File: src/rtl/llc_pipe_pkg.sv
// Shared LLC pipeline types: geometry, request metadata, the mem->lookup packet
// and helpers that splice one way into a packed tag/state row.
package llc_pipe_pkg;

  localparam int LLC_SET_BITS   = 8;
  localparam int LLC_TAG_BITS   = 16;
  localparam int LLC_WAYS       = 8;
  localparam int LLC_WAY_BITS   = $clog2(LLC_WAYS);
  localparam int LLC_STATE_BITS = 2;

  typedef enum logic [LLC_STATE_BITS-1:0] {
    LLC_INVALID  = 2'd0,
    LLC_VALID    = 2'd1,
    LLC_SHARED   = 2'd2,
    LLC_MODIFIED = 2'd3
  } llc_state_t;

  typedef logic [LLC_WAYS*LLC_TAG_BITS-1:0]   llc_tag_row_t;
  typedef logic [LLC_WAYS*LLC_STATE_BITS-1:0] llc_state_row_t;

  // Opaque to this stage; carried from the arbiter to lookup untouched.
  typedef struct packed {
    logic [3:0] req_id;
    logic [3:0] msg;
  } llc_rd_meta_t;

  typedef struct packed {
    logic [LLC_TAG_BITS-1:0] tag_input;
    logic [LLC_SET_BITS-1:0] set;
    llc_tag_row_t            rd_tags_pipeline;
    llc_state_row_t          rd_states_pipeline;
    logic [LLC_WAY_BITS-1:0] rd_evict_way_pipeline;
    llc_rd_meta_t            meta;
  } fifo_mem_lookup_packet;

  function automatic llc_tag_row_t tag_row_put(input llc_tag_row_t row,
                                               input logic [LLC_WAY_BITS-1:0] way,
                                               input logic [LLC_TAG_BITS-1:0] tag);
    llc_tag_row_t r;
    r = row;
    r[way*LLC_TAG_BITS +: LLC_TAG_BITS] = tag;
    return r;
  endfunction

  function automatic llc_state_row_t state_row_put(input llc_state_row_t row,
                                                   input logic [LLC_WAY_BITS-1:0] way,
                                                   input logic [LLC_STATE_BITS-1:0] state);
    llc_state_row_t r;
    r = row;
    r[way*LLC_STATE_BITS +: LLC_STATE_BITS] = state;
    return r;
  endfunction

endpackage

File: src/rtl/llc_rd_buf.sv
// Circular output buffer of mem->lookup packets with push/pop/clear; with
// LLC_RD_BYPASS_EN defined it also exposes a set-match in-place update port.
module llc_rd_buf
  import llc_pipe_pkg::*;
#(
  parameter int BUF_DEPTH = 2
) (
  input  logic                          clk,
  input  logic                          rst,
  input  logic                          clear_i,
  input  logic                          push_i,
  input  fifo_mem_lookup_packet         push_data_i,
  input  logic                          pop_i,
`ifdef LLC_RD_BYPASS_EN
  input  logic                          upd_en_i,
  input  logic [LLC_SET_BITS-1:0]       upd_set_i,
  input  logic [LLC_WAY_BITS-1:0]       upd_way_i,
  input  logic [LLC_TAG_BITS-1:0]       upd_tag_i,
  input  logic [LLC_STATE_BITS-1:0]     upd_state_i,
  input  logic                          upd_evict_en_i,
  input  logic [LLC_WAY_BITS-1:0]       upd_evict_way_i,
`endif
  output fifo_mem_lookup_packet         head_o,
  output logic [$clog2(BUF_DEPTH):0]    count_o
);

  localparam int PTR_W = $clog2(BUF_DEPTH);
  localparam int CNT_W = PTR_W + 1;

  fifo_mem_lookup_packet mem_q [BUF_DEPTH];
  logic [PTR_W-1:0]      head_q, tail_q;
  logic [CNT_W-1:0]      count_q;
  logic                  do_push, do_pop;

  // Clear wins over everything else in its cycle.
  assign do_push = push_i && !clear_i;
  assign do_pop  = pop_i && !clear_i && (count_q != '0);

  // NOTE: state uses <= so every register samples pre-edge values in one step.
  always_ff @(posedge clk or negedge rst) begin
    if (!rst) begin
      head_q  <= '0;
      tail_q  <= '0;
      count_q <= '0;
    end else if (clear_i) begin
      head_q  <= '0;
      tail_q  <= '0;
      count_q <= '0;
    end else begin
      // BUF_DEPTH is a power of two, so pointer overflow is the wrap.
      if (do_push) tail_q <= tail_q + 1'b1;
      if (do_pop)  head_q <= head_q + 1'b1;
      case ({do_push, do_pop})
        2'b10:   count_q <= count_q + 1'b1;
        2'b01:   count_q <= count_q - 1'b1;
        default: count_q <= count_q;
      endcase
    end
  end

  // NOTE: payload storage is not reset; count_q alone qualifies its contents.
  always_ff @(posedge clk) begin
`ifdef LLC_RD_BYPASS_EN
    for (int i = 0; i < BUF_DEPTH; i++) begin
      if (upd_en_i && mem_q[i].set == upd_set_i) begin
        mem_q[i].rd_tags_pipeline   <= tag_row_put(mem_q[i].rd_tags_pipeline, upd_way_i, upd_tag_i);
        mem_q[i].rd_states_pipeline <= state_row_put(mem_q[i].rd_states_pipeline, upd_way_i, upd_state_i);
      end
      if (upd_evict_en_i && mem_q[i].set == upd_set_i)
        mem_q[i].rd_evict_way_pipeline <= upd_evict_way_i;
    end
`endif
    // The pushed row already carries any same-cycle forward, so it overrides.
    if (do_push) mem_q[tail_q] <= push_data_i;
  end

  assign head_o  = (count_q != '0) ? mem_q[head_q] : '0;
  assign count_o = count_q;

  a_no_overflow: assert property (@(posedge clk) disable iff (!rst)
    !(do_push && !do_pop && count_q == CNT_W'(BUF_DEPTH)));

endmodule

File: src/rtl/llc_mem_rd_stage.sv
// LLC memory read stage: accepts set/tag requests, reads tag/state/evict SRAMs
// (1-cycle latency) and queues rows for lookup. Optional LLC_RD_BYPASS_EN forwards writes.
module llc_mem_rd_stage
  import llc_pipe_pkg::*;
#(
  parameter int BUF_DEPTH = 2
) (
  input  logic                                clk,
  input  logic                                rst,
  input  logic                                in_valid,
  output logic                                in_ready,
  input  logic [LLC_SET_BITS-1:0]             in_set,
  input  logic [LLC_TAG_BITS-1:0]             in_tag,
  input  llc_rd_meta_t                        in_meta,
  output logic                                rd_en,
  output logic [LLC_SET_BITS-1:0]             rd_set,
  input  logic [LLC_WAYS*LLC_TAG_BITS-1:0]    rd_tags,
  input  logic [LLC_WAYS*LLC_STATE_BITS-1:0]  rd_states,
  input  logic [LLC_WAY_BITS-1:0]             rd_evict_way,
  input  logic                                wr_en,
  input  logic [LLC_SET_BITS-1:0]             wr_set,
  input  logic [LLC_WAY_BITS-1:0]             wr_way,
  input  logic [LLC_TAG_BITS-1:0]             wr_tag,
  input  logic [LLC_STATE_BITS-1:0]           wr_state,
  input  logic                                wr_evict_en,
  input  logic [LLC_WAY_BITS-1:0]             wr_evict_way,
  input  logic                                flush,
  output logic                                out_valid,
  input  logic                                out_ready,
  output fifo_mem_lookup_packet               out_pkt,
  output logic                                busy
);

  localparam int CNT_W = $clog2(BUF_DEPTH) + 1;

  logic                    cap_valid_q, cap_valid_d;
  logic [LLC_SET_BITS-1:0] cap_set_q, cap_set_d;
  logic [LLC_TAG_BITS-1:0] cap_tag_q, cap_tag_d;
  llc_rd_meta_t            cap_meta_q, cap_meta_d;

  logic [CNT_W-1:0]        count;
  logic [CNT_W:0]          occupancy;
  logic                    pop, accept, push, wr_stall;
  fifo_mem_lookup_packet   cap_pkt;

  assign pop = out_valid && out_ready;

`ifdef LLC_RD_BYPASS_EN
  // A read of the set being written this cycle would race the SRAM write.
  assign wr_stall = wr_en && (wr_set == in_set);
`else
  logic unused_wr;
  assign wr_stall  = 1'b0;
  assign unused_wr = ^{wr_en, wr_set, wr_way, wr_tag, wr_state, wr_evict_en, wr_evict_way};
`endif

  // Slots already promised: buffered rows plus the read in flight, less the one leaving.
  assign occupancy = (CNT_W+1)'(count) + (CNT_W+1)'(cap_valid_q) - (CNT_W+1)'(pop);
  assign in_ready  = rst && !flush && !wr_stall && (occupancy < (CNT_W+1)'(BUF_DEPTH));
  assign accept    = in_valid && in_ready;
  assign rd_en     = accept;
  assign rd_set    = accept ? in_set : '0;

  // NOTE: every variable gets a default first, so no path infers a latch.
  always_comb begin
    cap_valid_d = accept;
    cap_set_d   = cap_set_q;
    cap_tag_d   = cap_tag_q;
    cap_meta_d  = cap_meta_q;
    if (accept) begin
      cap_set_d  = in_set;
      cap_tag_d  = in_tag;
      cap_meta_d = in_meta;
    end
  end

  always_ff @(posedge clk or negedge rst) begin
    if (!rst) begin
      cap_valid_q <= 1'b0;
      cap_set_q   <= '0;
      cap_tag_q   <= '0;
      cap_meta_q  <= '0;
    end else begin
      cap_valid_q <= cap_valid_d;
      cap_set_q   <= cap_set_d;
      cap_tag_q   <= cap_tag_d;
      cap_meta_q  <= cap_meta_d;
    end
  end

  always_comb begin
    cap_pkt                       = '0;
    cap_pkt.tag_input             = cap_tag_q;
    cap_pkt.set                   = cap_set_q;
    cap_pkt.meta                  = cap_meta_q;
    cap_pkt.rd_tags_pipeline      = rd_tags;
    cap_pkt.rd_states_pipeline    = rd_states;
    cap_pkt.rd_evict_way_pipeline = rd_evict_way;
`ifdef LLC_RD_BYPASS_EN
    if (wr_en && wr_set == cap_set_q) begin
      cap_pkt.rd_tags_pipeline   = tag_row_put(rd_tags, wr_way, wr_tag);
      cap_pkt.rd_states_pipeline = state_row_put(rd_states, wr_way, wr_state);
    end
    if (wr_evict_en && wr_set == cap_set_q)
      cap_pkt.rd_evict_way_pipeline = wr_evict_way;
`endif
  end

  // A flush discards the row returning from the SRAM this cycle.
  assign push = cap_valid_q && !flush;

  llc_rd_buf #(
    .BUF_DEPTH       (BUF_DEPTH)
  ) u_buf (
    .clk             (clk),
    .rst             (rst),
    .clear_i         (flush),
    .push_i          (push),
    .push_data_i     (cap_pkt),
    .pop_i           (pop),
`ifdef LLC_RD_BYPASS_EN
    .upd_en_i        (wr_en),
    .upd_set_i       (wr_set),
    .upd_way_i       (wr_way),
    .upd_tag_i       (wr_tag),
    .upd_state_i     (wr_state),
    .upd_evict_en_i  (wr_evict_en),
    .upd_evict_way_i (wr_evict_way),
`endif
    .head_o          (out_pkt),
    .count_o         (count)
  );

  assign out_valid = (count != '0);
  assign busy      = cap_valid_q || out_valid;

endmodule

File: config.mk
export PLATFORM = asap7
export DESIGN_NAME = llc_mem_rd_stage
export DESIGN_NICKNAME = d
export VERILOG_FILES = /design/src/rtl/llc_pipe_pkg.sv /design/src/rtl/llc_rd_buf.sv /design/src/rtl/llc_mem_rd_stage.sv
export SDC_FILE = /design/constraint.sdc
export NUM_CORES = 1
export LEC_CHECK = 0
export BUFFER_PORTS_ARGS = -buffer_cell BUFx3_ASAP7_75t_R
export CAP_MARGIN = 20
export CORE_MARGIN = 1.5
export CORE_UTILIZATION = 40
export CORNER = TC
export CTS_BUF_LIST = BUFx8_ASAP7_75t_R
export DETAILED_ROUTE_END_ITERATION = 10
export MAX_ROUTING_LAYER = M5
export PLACE_DENSITY = 0.62
export SYNTH_ARGS = -nofsm -noshare
export SYNTH_HDL_FRONTEND = slang
export SYNTH_SLANG_ARGS = --single-unit
File: constraint.sdc
# times in ps, capacitances in fF
create_clock -name clk -period 283 [get_ports clk]
set_input_delay 42.45 -clock clk [delete_from_list [all_inputs] [get_ports clk]]
set_output_delay 42.45 -clock clk [all_outputs]
set_load 1 [all_outputs]
==> After elaboration in Yosys (flattened, before gate mapping) <==
Memory sizes are Yosys's and may differ from the RTL's.
Cells that the tools add are included.
{ "word_totals": {"register_bits": 37, "ram_bits": 358, "input_bits": 218, "word_cells": 42, "mem_count": 1} }
{ "op_classes": {"n_addsub": 6, "magnitude_cmp": 1, "n_eq_ne": 2, "mux": 10, "n_reduce_logical": 14} }
{ "memory_table": {"columns": ["name", "words", "word_bits", "read_ports", "rd_ports_with_merged_regs", "write_ports", "line_no", "text"], "rows": [
  ["u_buf.mem_q", 2, 179, 1, 0, 1, "llc_rd_buf.sv:30", "fifo_mem_lookup_packet mem_q [BUF_DEPTH];"]
]} }
{ "op_table": {"columns": ["op", "count"], "rows": [
  ["2-to-1 mux 179 bit", 1],
  ["logical AND 1 bit", 8],
  ["2-to-1 mux 8 bit", 1],
  ["2-to-1 mux 1 bit", 6],
  ["nonzero test 2 bit", 3],
  ["case mux 2 bit (2 select lines)", 1],
  ["adder 2 x 1 -> 3 bit", 1],
  ["< comparator 3 x 2 -> 1 bit (second input constant)", 1],
  ["nonzero test 3 bit", 1],
  ["subtractor 3 x 1 -> 3 bit", 1],
  ["adder 1 bit (second input constant)", 2],
  ["adder 2 x 1 -> 2 bit (second input constant)", 1],
  ["equality test 2 x 1 -> 1 bit (second input constant)", 1],
  ["equality test 2 bit (second input constant)", 1],
  ["2-to-1 mux 2 bit", 1],
  ["subtractor 2 x 1 -> 2 bit (second input constant)", 1],
  ["zero test 1 bit", 1],
  ["logical OR 1 bit", 1]
]} }

==> Depth between registers and ports, before layout <==
Gate-level depths: netlist of the first run.
{ "depth": {"ltp_word": 7, "depth_mapped": 7, "ltp_nobuf": 5} }

==> Hierarchy <==
From an unflattened synthesis of the first run, not the netlist that was laid out.
{ "hier_totals": {"cells_unflattened": 1948, "hier_area_um2": 261.346} }
{ "modules_own_cells": {"columns": ["mod", "n_inst", "cells_each", "area_each_um2", "seq_area_each_um2"], "rows": [
  ["llc_rd_buf", 1, 1779, 235.540, 105.909],
  ["llc_mem_rd_stage", 1, 169, 25.807, 12.510]
]} }

==> Worst setup path before layout of the first run <==
OpenSTA, ideal clock, no wires.
{ "synth_path": {"kind": "reg-to-reg", "from": "reg cap_valid_q", "to": "mem u_buf.mem_q[1][163] (netlist bit)", "setup_ps": 18.0, "arrival_time_ps": 238.4, "t_required_ps": 265.0, "setup_slack_ps": 26.7, "stages_incl_launch_ff": 7, "path_buffers": 3, "period_less_slack_ps": 256.3, "cell_sequence": "DFFASRHQNx1 > INVx1 > AND3x1 > BUFx2 > BUFx3 > BUFx2 > OA21x2"} }
{ "synth_via": {"elab_chain_cells": 4} }
{ "synth_rtl": {"columns": ["item", "line_no", "text"], "rows": [
  ["start, declared", "llc_mem_rd_stage.sv:36", "logic cap_valid_q, cap_valid_d;"],
  ["start signal, assigned", "llc_mem_rd_stage.sv:84", "cap_valid_q <= cap_valid_d;"],
  ["logical AND 1 bit", "llc_mem_rd_stage.sv:110", "assign push = cap_valid_q && !flush;"],
  ["logical AND 1 bit", "llc_rd_buf.sv:36", "assign do_push = push_i && !clear_i;"],
  ["2-to-1 mux 1 bit", "llc_rd_buf.sv:74", "if (do_push) mem_q[tail_q] <= push_data_i;"],
  ["2-to-1 mux 1 bit (not written as such)", "llc_rd_buf.sv:74", null],
  ["end, declared", "llc_rd_buf.sv:30", null]
]} }
No other way between the ends.

==> results of run 1 <==
==> logic make-up (layout without fill, tap and decap cells) <==
group           after synthesis  count (layout)
compound gates              598             598
simple gates                561             561
flops                       395             395
buf+inv                     341            1099
xor+xnor                      2               2
other cells                   1              37
==> worst paths after layout <==
kind | cells past startpoint | end | startpoint
setup / recovery | 5 | out_pkt[174] | u_buf.head_q$_DFFE_PN0P_
hold / removal | 3 | cap_set_q[6]$_DFFE_PN0P_ | rst
setup reg to reg | 8 | cap_tag_q[10]$_DFFE_PN0P_ | u_buf.count_o[0]$_DFFE_PN0P_
hold reg to reg | 1 | u_buf.mem_q[0][4]$_DFFE_PP_ | u_buf.mem_q[0][4]$_DFFE_PP_
max in group asynchronous | 3 | cap_tag_q[11]$_DFFE_PN0P_ | rst
min in group clk | 4 | cap_set_q[7]$_DFFE_PN0P_ | in_set[7]
==> report_power, final <==
| part | internal (uW) | total (uW) | leakage [uW] | switching (uW) |
|---|---|---|---|---|
| combinational | 641 | 1040 | 0.232 | 399 |
| sequential | 2170 | 2390 | 0.0875 | 222 |
| clock | 729 | 1320 | 0.0151 | 588 |
| total | 3540 | 4750 | 0.334 | 1210 |
==> state kept, by name, indices dropped and copies added (netlist names) <==
| register | count |
|---|---|
| u_buf.mem_q | 358 |
| cap_tag_q | 16 |
| cap_meta_q | 8 |
| cap_set_q | 8 |
| u_buf.count_o | 2 |
| cap_valid_q | 1 |
| u_buf.head_q | 1 |
| u_buf.tail_q | 1 |
==> what timing repair did <==
action                     4_1_cts  5_1_grt
resized for setup               59       20
hold buffers                   354        0
hold endpoints to repair       366        0
setup endpoints to repair      191      192
gates cloned                     7        3
pin swaps                       10        4
setup buffers                   10        3
==> final cells by class <==
cell class	count	area, um^2	area share
inverters	193	8.54	0.0260
repair buffers	822	72.8	0.222
tie cells	37	1.62	0.00492
repair inverters	1	0.0875	0.000266
well taps	182	5.31	0.0161
clock buffers	60	10.5	0.0319
flip-flops and latches	395	118	0.360
clock inverters	23	1.09	0.00333
multi-input cells	1161	110	0.336
==> layer usage <==
metal  up-vias  track usage  share of wire
M3         965        0.192           0.48
M4         318       0.0298          0.085
M5           0       0.0331          0.056
M2       10200        0.204           0.38
M1        7664            -              -
M7           -            -              0
M6           0            -              0
==> worst min-delay path: cells and delay by family <==
kind	cells	cell delay (ps)
buf+inv	3	86
==> cell usage after synthesis, drive strengths merged (2+ instances only) <==
library cell / n / area share
AND2: 173 / 0.061
AND3: 13 / 0.0064
AO21: 327 / 0.12
AOI21: 49 / 0.023
BUF: 148 / 0.048
DFFASRHQN: 37 / 0.056
DFFHQN: 358 / 0.42
INV: 193 / 0.034
NAND2: 222 / 0.078
NOR2: 147 / 0.052
OA21: 42 / 0.017
OA211: 179 / 0.084
OR2: 2 / 0.00070
OR3: 3 / 0.0011
==> through the flow <==
stage                     worst slack [ps]  std cells
after floorplan                       26.7       1934
after global placement                12.1       2414
after detailed placement              13.6       2414
after CTS                            -65.8       2868
after global routing                 -77.5       2874
final                                -65.6       2874
==> results by group, run 1 <==
Timing
  – Pins Over Slew Limit: 0
  – Achievable Freq: 2870 MHz
  – Final setup margin: -65.6 ps
  – Final TNS setup: -10771 ps
  – Final-report hold violation count: 0
  – Finish-stage setup viols: 204
  – RSZ-0062 raised after global routing: yes
  – Worst-case clock skew: 4.79 ps
  – Crit path time final: 349 ps
  – Final worst-path cycle share: 1.23
  – Worst-Margin Slew: 122 ps
  – Worst hold slack: 6.95 ps
  – Max transition margin: 0.618

Clock tree
  – Sink Count: 395
  – Root Buffer: BUFx8
  – Worst-Skew Late Latency: 86 ps
  – Clk buf depth: 3
  – H-Tree Level Count: 2
  – Clk slew on worst S/H paths: 15 ps
  – CTS tree: built
  – Total CTS buffers: 48

Detailed routing
  – DR vias: 19200
  – DR vias/cell: 6.67
  – M3 Wirelength: 3020 um
  – Drt wl/cell: 2.19 um
  – M4 WL: 536 um
  – Routed wire length: 6290 um
  – DRC Markers: 0
  – WL M2: 2390 um
  – Starting DRC count in detailed routing: 322
  – Number of routed nets with antenna violations: 0
  – DRT Pass-1 Iters: 4

Placement
  – GPL Wtd Cong: 0.618
  – Area post-placement: 285 um^2
  – HPWL Detailed: 4300 um
  – Input/output buffers: 374

Synthesis
  – Yosys warns: 1
  – Adder-Cell Fraction of Synth Area: 0
  – Yosys reg bits: 395
  – Post-synthesis xor/xnor area fraction: 0.00129
  – Main synth FF type: DFFHQNx1
  – Synthesized area: 249 um^2
  – Sequential share of the synthesized area: 0.476
  – Compound-cell area share of the yosys netlist: 0.241
  – Combinational family with the most area after synthesis: compound AO/OA/AOI/OAI gates
  – Simple-Gate Fraction of Synth Area: 0.199
  – Mapped Avg Cell Area: 0.131 um^2
  – Synth async-reset ratio: 0.0937
  – Post-Syn Instances: 1898
  – Cell variety after synth: 28

Worst setup path
  – CP max FO: 27
  – CP cell instances: BUFx6f > BUFx12f > NAND2x1 > OA211x2 > BUFx3
  – Reg2Reg Setup Slack: -8 ps
  – Worst EP required: 241 ps
  – Slowest stage delay, CP: 66 ps
  – Buffer and inverter count on the worst path: 3
  – Slowest stage cell, crit path: DFFASRHQNx1
  – Delay-heaviest family, CP: buffers and inverters
  – WS Path Type: reg -> out
  – CP arrival: 306 ps
  – Crit path launch type: flip-flop
  – Setup crit end kind: output port

Global routing
  – Largest net degree at the start of global routing: 47
  – Overall global routing resource usage: 0.122
  – GRT overflow: 0
  – First-pass GRT wire length: 9730 um
  – Vias in the first global route: 18600

Outcome
  – Status: complete, but fails checks
  – Failing checks: setup timing

Die
  – FP Rows: 91
  – Initial Utilization: 0.407
  – Core ar.: 612 um^2
  – Area of the die: 781 um^2
  – Die height: 27.9 um
  – I/O pin cnt: 409
  – Die Wd: 27.9 um

Finish
  – Commonest non-fill, non-tap cell in the layout: BUFx3
  – Filler cells: 3061
  – ANT cells: 0
  – Share of layout cells above drive strength 1: 0.491
  – Final net count: 2877
  – Finished Cell Area: 329 um^2
  – Fin util: 0.538
  – Commonest cells after routing, fill and taps aside: BUFx3, DFFHQNx1, BUFx2
  – Layout area overhead: 32.1%

Job
  – Number of max-cap violations: 0

Worst hold path
  – Hold crit path type: in -> async

Power
  – Lkg Pwr: 0.334 uW
  – Worst vdd ir: 4220 uV
  – Total Power: 4750 uW
  – PD cells: 14400 nW/um^2
No activity file was read; power rests on OpenSTA's default activity.
==> run 2, diff against run 1 <==
--- a/config.mk
+++ b/config.mk
@@ -12,8 +12,10 @@
 export CORNER = TC
 export CTS_BUF_LIST = BUFx8_ASAP7_75t_R
 export DETAILED_ROUTE_END_ITERATION = 10
+export HOLD_SLACK_MARGIN = 5.0
 export MAX_ROUTING_LAYER = M5
 export PLACE_DENSITY = 0.62
+export SETUP_SLACK_MARGIN = 40.0
 export SYNTH_ARGS = -nofsm -noshare
 export SYNTH_HDL_FRONTEND = slang
 export SYNTH_SLANG_ARGS = --single-unit
==> results by group, run 2 (synthesis results as in run 1) <==
Die
  – Die Wd: 27.9 um (unchanged)
  – Die height: 27.9 um (unchanged)
  – I/O pin cnt: 409 (unchanged)
  – FP Rows: 91 (unchanged)
  – Area of the die: 781 um^2 (unchanged)
  – Core ar.: 612 um^2 (unchanged)
  – Initial Utilization: 0.407 (unchanged)

Finish
  – Layout area overhead: 38.6%
  – Fin util: 0.564 (+0.0267)
  – Finished Cell Area: 345 um^2 (+5.0%)
  – Biggest registers after layout: u_buf.mem_q (358), cap_tag_q (16)
  – Final net count: 2991 (+4.0%)
  – Layout Cells excl Fill: 2992 (+4.1%)
  – Commonest non-fill, non-tap cell in the layout: BUFx2
  – Commonest cells after routing, fill and taps aside: BUFx2, BUFx3, DFFHQNx1
  – Max reg flops: 358 (unchanged)
  – ANT cells: 0 (unchanged)
  – Reg with most FFs: u_buf.mem_q
  – Share of layout cells above drive strength 1: 0.519 (+0.0278)

Clock tree
  – CTS tree: built
  – Worst-Skew Late Latency: 87 ps (about the same)
  – Total CTS buffers: 49 (+2.1%)
  – Root Buffer: BUFx8
  – Clk slew on worst S/H paths: 15 ps (about the same)
  – H-Tree Level Count: 2 (unchanged)
  – Sink Count: 395 (unchanged)
  – Clk buf depth: 3 (unchanged)

Worst setup path
  – Worst EP required: 241 ps (about the same)
  – CP arrival: 314 ps (+8 ps)
  – Slowest stage cell, crit path: DFFASRHQNx1
  – Crit path launch type: flip-flop
  – WS Path Type: reg -> out
  – Slowest stage delay, CP: 66 ps (about the same)
  – Reg2Reg Setup Slack: -8 ps (about the same)
  – CP max FO: 16 (-41%)
  – CP cell instances: BUFx10 > BUFx6f > NAND2x1 > OA211x2 > BUFx3
  – Setup crit end kind: output port

Timing
  – Max transition margin: 0.462 (-0.156)
  – Achievable Freq: 2810 MHz (-2.2%)
  – Final worst-path cycle share: 1.26 (+0.0272)
  – Final setup margin: -73.3 ps (-7.70 ps)
  – Pins Over Slew Limit: 0 (unchanged)
  – RSZ-0062 raised after global routing: yes
  – Worst-case clock skew: 6.27 ps (+1.48 ps)
  – Final-report hold violation count: 0 (unchanged)
  – Worst-Margin Slew: 172 ps (+50.1 ps)
  – Crit path time final: 356 ps (+7.70 ps)
  – Finish-stage setup viols: 238 (+17%)

Detailed routing
  – DR vias: 19900 (+4.0%)
  – Number of routed nets with antenna violations: 0 (unchanged)
  – Drt wl/cell: 2.20 um (+0.62%)
  – DRT Pass-1 Iters: 6 (+2)
  – DR vias/cell: 6.67 (-0.10%)
  – Routed wire length: 6590 um (+4.8%)
  – DRC Markers: 0 (unchanged)
  – Starting DRC count in detailed routing: 381 (+18%)

Outcome
  – Failing checks: setup timing
  – Status: complete, but fails checks

Global routing
  – GRT overflow: 0 (unchanged)
  – First-pass GRT wire length: 9640 um (-0.97%)
  – Vias in the first global route: 18400 (-1.1%)
  – Largest net degree at the start of global routing: 43 (-8.5%)
  – Overall global routing resource usage: 0.122 (-0.000819)

Power
  – Lkg Pwr: 0.365 uW (+9.1%)
  – Total Power: 4880 uW (+2.7%)
  – Worst vdd ir: 4850 uV (+15%)
  – PD cells: 14100 nW/um^2 (-2.1%)

Placement
  – Area post-placement: 286 um^2 (+0.38%)
  – HPWL Detailed: 4320 um (+0.44%)
  – Input/output buffers: 374 (unchanged)
  – Cells after DPL: 2419 (+0.21%)
  – GPL Wtd Cong: 0.599 (-3.2%)

Job
  – Number of max-cap violations: 0 (unchanged)

Worst hold path
  – Hold crit path type: in -> reg
## run 2: cell types whose count changed in the layout (fill, tap and decap cells not counted), moves of 10 or more
cell,delta
NOR2x1,-10
NOR2x2,+10
BUFx12f,+26
BUFx2,+69
BUFx6f,+14
## run 2: final timing paths
| check | start | end | cells past startpoint |
|---|---|---|---|
| worst max-delay path | u_buf.head_q$_DFFE_PN0P_ | out_pkt[86] | 5 |
| max in group asynchronous | rst | cap_tag_q[1]$_DFFE_PN0P_ | 3 |
| min in group asynchronous | rst | cap_tag_q[14]$_DFFE_PN0P_ | 3 |
| worst max register to register | cap_valid_q$_DFF_PN0_ | u_buf.mem_q[0][90]$_DFFE_PP_ | 8 |
| worst min register to register | u_buf.mem_q[0][170]$_DFFE_PP_ | u_buf.mem_q[0][170]$_DFFE_PP_ | 1 |
| worst min-delay path | rd_tags[45] | u_buf.mem_q[1][72]$_DFFE_PP_ | 4 |
## run 2: stage by stage
stage / TNS (ps) / worst slack (ps) / hold slack [ps]
after floorplan: 0 / 29.2 / 21.3
after global placement: 0 / 15.8 / 53.2
after detailed placement: 0 / 13.2 / 53.7
after CTS: -13195 / -74.2 / 5.04
after global routing: -15967 / -86.3 / 5.01
final: -12638 / -73.3 / 10.7
## run 2: final cells by class
class                   count  area [um^2]
inverters                 193         8.57
tie cells                  37         1.62
fillers                  2967          267
well taps                 182         5.31
clock buffers              65         11.4
multi-input cells        1161          111
repair buffers            936         86.9
clock inverters            23         1.41
flip-flops and latches    395          118
## run 2: per-layer routing
layer | global-route usage | up-vias | wire [um]
M3 | 0.186 | 1134 | 3120
M2 | 0.208 | 10600 | 2490
M6 | - | 0 | 0
M5 | 0.0341 | 0 | 352
M1 | - | 7896 | -
M7 | - | - | 0
M4 | 0.0289 | 313 | 630
## run 2: timing repair
item,CTS,global route
pin swaps,12,18
resized for setup,37,129
hold buffers,404,18
gates cloned,3,26
hold endpoints to repair,365,20
setup buffers,10,24
setup endpoints to repair,540,565
## run 2: critical path, delay by kind of cell (launching register included)
family,cells,cell delay (ps)
buf+inv,3,90
compound gates,1,37
simple gates,1,10
flops,1,66
## run 2: report_power, final
| group | internal (uW) | switching [uW] | total, uW |
|---|---|---|---|
| sequential | 2170 | 228 | 2400 |
| combinational | 676 | 410 | 1090 |
| clock | 791 | 603 | 1390 |
==> run 3, diff against run 2 <==
--- a/config.mk
+++ b/config.mk
@@ -5,6 +5,7 @@
 export SDC_FILE = /design/constraint.sdc
 export NUM_CORES = 1
 export LEC_CHECK = 0
+export ABC_AREA = 1
 export BUFFER_PORTS_ARGS = -buffer_cell BUFx3_ASAP7_75t_R
 export CAP_MARGIN = 20
 export CORE_MARGIN = 1.5
@@ -16,6 +17,7 @@
 export MAX_ROUTING_LAYER = M5
 export PLACE_DENSITY = 0.62
 export SETUP_SLACK_MARGIN = 40.0
+export SLEW_MARGIN = 20
 export SYNTH_ARGS = -nofsm -noshare
 export SYNTH_HDL_FRONTEND = slang
 export SYNTH_SLANG_ARGS = --single-unit
==> results by group, run 3 <==
Outcome
  – Status: complete, but fails checks
  – Failing checks: setup timing

Synthesis
  – Yosys reg bits: 395 (unchanged)
  – Main synth FF type: DFFHQNx1
  – Yosys warns: 1 (unchanged)
  – Most frequent cell after synthesis: DFFHQNx1
  – Cell variety after synth: 23 (-18%)
  – Synthesized area: 260 um^2 (+4.5%)
  – Synth area leader: DFFHQNx1
  – Post-Syn Instances: 2039 (+7.4%)
  – Commonest cells in the synthesized netlist: DFFHQNx1, NAND2x1, INVx1, AO21x1, OA21x2
  – Sequential share of the synthesized area: 0.455 (-0.0207)
  – Mapped Avg Cell Area: 0.128 um^2 (-2.7%)
  – Synth async-reset ratio: 0.0937 (unchanged)
  – Yosys top cell area share: 0.401 (-0.0182)
  – Top area cells in the synthesized netlist: DFFHQNx1, NAND2x1, OA21x2, AO21x1, OA211x2

Placement
  – HPWL Detailed: 4500 um (+4.0%)
  – GPL Wtd Cong: 0.604 (+0.92%)
  – Pre-CTS WS: -2.88 ps (-16.1 ps)
  – Input/output buffers: 374 (unchanged)

Die
  – Area of the die: 813 um^2 (+4.0%)
  – Die Wd: 28.5 um (+2.0%)
  – Initial Utilization: 0.402 (-0.00470)
  – I/O pin cnt: 409 (unchanged)
  – Core ar.: 647 um^2 (+5.8%)
  – FP Rows: 94 (+3.3%)
  – Die height: 28.5 um (+2.0%)

Worst setup path
  – Slowest stage delay, CP: 58 ps (-8 ps)
  – Critical R2R Launch: cap_valid_q$_DFF_PN0_
  – Buffer and inverter count on the worst path: 4 (+1)
  – CP max FO: 22 (+6)
  – Worst EP required: 241 ps (about the same)
  – WS Path Type: reg -> out
  – CP dominant cell by count: BUFx6f
  – Crit path launch type: flip-flop
  – CP cell instances: BUFx6f > NAND2x2 > BUFx6f > BUFx6f > OA211x2 > BUFx3
  – CP arrival: 320 ps (+6 ps)
  – CP Launch Point: u_buf.count_o[0]$_DFFE_PN0P_
  – Setup crit end kind: output port
  – Slowest stage cell, crit path: DFFASRHQNx1
  – Delay-heaviest family, CP: buffers and inverters

Detailed routing
  – Routed wire length: 7010 um (+6.4%)
  – DR vias: 21000 (+5.4%)
  – Drt wl/cell: 2.26 um (+2.6%)
  – Number of routed nets with antenna violations: 0 (unchanged)
  – M4 WL: 667 um (+5.9%)
  – DRT Pass-1 Iters: 4 (-2)
  – WL M2: 2690 um (+8.0%)
  – Starting DRC count in detailed routing: 354 (-7.1%)
  – DR vias/cell: 6.78 (+1.7%)
  – M3 Wirelength: 3340 um (+6.9%)
  – DRC Markers: 0 (unchanged)

Timing
  – RSZ-0062 raised after global routing: yes
  – Finish-stage setup viols: 191 (-20%)
  – Worst-case clock skew: 5.41 ps (-0.855 ps)
  – Final setup margin: -79.7 ps (-6.33 ps)
  – Final TNS setup: -13013 ps (-375 ps)
  – Achievable Freq: 2760 MHz (-1.7%)
  – Final worst-path cycle share: 1.28 (+0.0224)
  – Max transition margin: 0.489 (+0.0276)
  – Worst-Margin Slew: 163 ps (-8.85 ps)
  – Crit path time final: 363 ps (+6.33 ps)
  – Final-report hold violation count: 0 (unchanged)
  – Pins Over Slew Limit: 0 (unchanged)
  – Worst hold slack: 12.1 ps (+1.44 ps)

Clock tree
  – Sink Count: 395 (unchanged)
  – CTS tree: built
  – Total CTS buffers: 49 (unchanged)
  – Clk buf depth: 3 (unchanged)
  – Root Buffer: BUFx8
  – Clk slew on worst S/H paths: 16 ps (about the same)
  – Worst-Skew Late Latency: 87 ps (about the same)
  – H-Tree Level Count: 2 (unchanged)

Finish
  – Commonest non-fill, non-tap cell in the layout: BUFx3
  – Final net count: 3050 (+2.0%)
  – Commonest cells after routing, fill and taps aside: BUFx3, BUFx2, DFFHQNx1
  – Share of layout cells above drive strength 1: 0.468 (-0.0510)
  – ANT cells: 0 (unchanged)
  – Max reg flops: 358 (unchanged)
  – Biggest registers after layout: u_buf.mem_q (358), cap_tag_q (16)
  – Reg with most FFs: u_buf.mem_q
  – Filler cells: 3271 (+10%)
  – Layout area overhead: 34.5%

Power
  – Lkg Pwr: 0.349 uW (-4.4%)
  – Worst vdd ir: 5020 uV (+3.4%)
  – PD cells: 17200 nW/um^2 (+22%)

Global routing
  – Vias in the first global route: 19600 (+6.5%)
  – First-pass GRT wire length: 10400 um (+8.3%)
  – GRT overflow: 0 (unchanged)
  – Overall global routing resource usage: 0.126 (+0.00468)
  – Largest net degree at the start of global routing: 74 (+72%)

Worst hold path
  – Hold wc startpoint: in_tag[7]
  – Hold crit path type: in -> reg

Job
  – Number of max-cap violations: 0 (unchanged)
==> run 3: cell count changes after synthesis, moves of 33 or more <==
cell,previous run,this run
NOR2x1,147,38
OA21x2,42,211
OAI21x1,0,36
NAND2x1,221,334
AND3x1,9,181
AOI21x1,49,6
AO21x1,308,213
NAND3x1,0,33
AND2x2,173,2
BUFx2,96,131
INVx1,191,263
==> run 3: tightest hold or removal path, cell delays in order <==
cell	delay (ps)
BUFx2	15
BUFx3	16
BUFx2	18
NAND3x1	15
NAND2x1	8
==> run 3: layout make-up <==
class	instances	area (um^2)	area share
Multi-Input combinational cell	1206	119	0.340
Clock buffer	58	10.1	0.0290
Timing Repair inverter	1	0.117	0.000333
Clock inverter	27	1.30	0.00371
Tap cell	236	6.88	0.0197
Tie cell	37	1.62	0.00463
Sequential cell	395	118	0.338
Timing Repair Buffer	878	80.7	0.231
Inverter	264	11.8	0.0338
==> run 3: path summary, 6_finish.rpt <==
kind                                                  to  slack (ps)  depth (start not counted)
setup / recovery                            out_pkt[124]         -80                          6
hold / removal                  cap_tag_q[7]$_DFFE_PN0P_          12                          5
setup reg to reg            u_buf.mem_q[0][47]$_DFFE_PP_           9                          7
hold reg to reg            u_buf.mem_q[0][105]$_DFFE_PP_          65                          2
max in group asynchronous       cap_tag_q[1]$_DFFE_PN0P_         216                          5
min in group asynchronous      cap_tag_q[12]$_DFFE_PN0P_          18                          4
==> run 3: kinds of logic (layout without fill, tap and decap cells) <==
| logic type | after synthesis | in the layout | synth area share |
|---|---|---|---|
| flip-flops | 395 | 395 | 0.455 |
| buffers and inverters | 437 | 1228 | 0.0959 |
| AO/OA/AOI/OAI | 614 | 614 | 0.240 |
| other | 1 | 37 | 0.000168 |
| AND/OR/NAND/NOR | 592 | 592 | 0.209 |
==> run 3: repair_timing <==
item,4_1_cts,5_1_grt
setup buffers,8,24
cloned,4,17
resized for setup,34,83
endpoints found under the hold margin,367,0
pin swaps,2,15
hold buffers,367,0
endpoints found under the setup margin,579,579
==> run 3: where the power goes <==
group / switching [uW] / total, uW / internal, uW / leakage (uW)
Sequential: 162 / 2380 / 2220 / 0.0862
Combinational: 1000 / 2330 / 1330 / 0.248
Clock: 590 / 1300 / 709 / 0.0147
Total: 1750 / 6010 / 4260 / 0.349
==> run 3: per-stage QoR <==
step	utilization	cell area, um^2	total power, uW	instances
detailed placement	0.463	299	4390	2597
finish	0.541	350	6010	3102
global route	0.541	350	6200	3102
floorplan	-	263	3740	2075
global placement	0.463	299	4380	2597
CTS	0.527	341	5840	3061
==> run 3: metal layers <==
| metal | global-route usage | up-vias | part of all wire |
|---|---|---|---|
| M7 | - | - | 0 |
| M6 | - | 0 | 0 |
| M5 | 0.0293 | 0 | 0.046 |
| M4 | 0.0291 | 315 | 0.095 |
| M3 | 0.194 | 1205 | 0.48 |
| M2 | 0.222 | 11300 | 0.38 |
| M1 | - | 8228 | - |
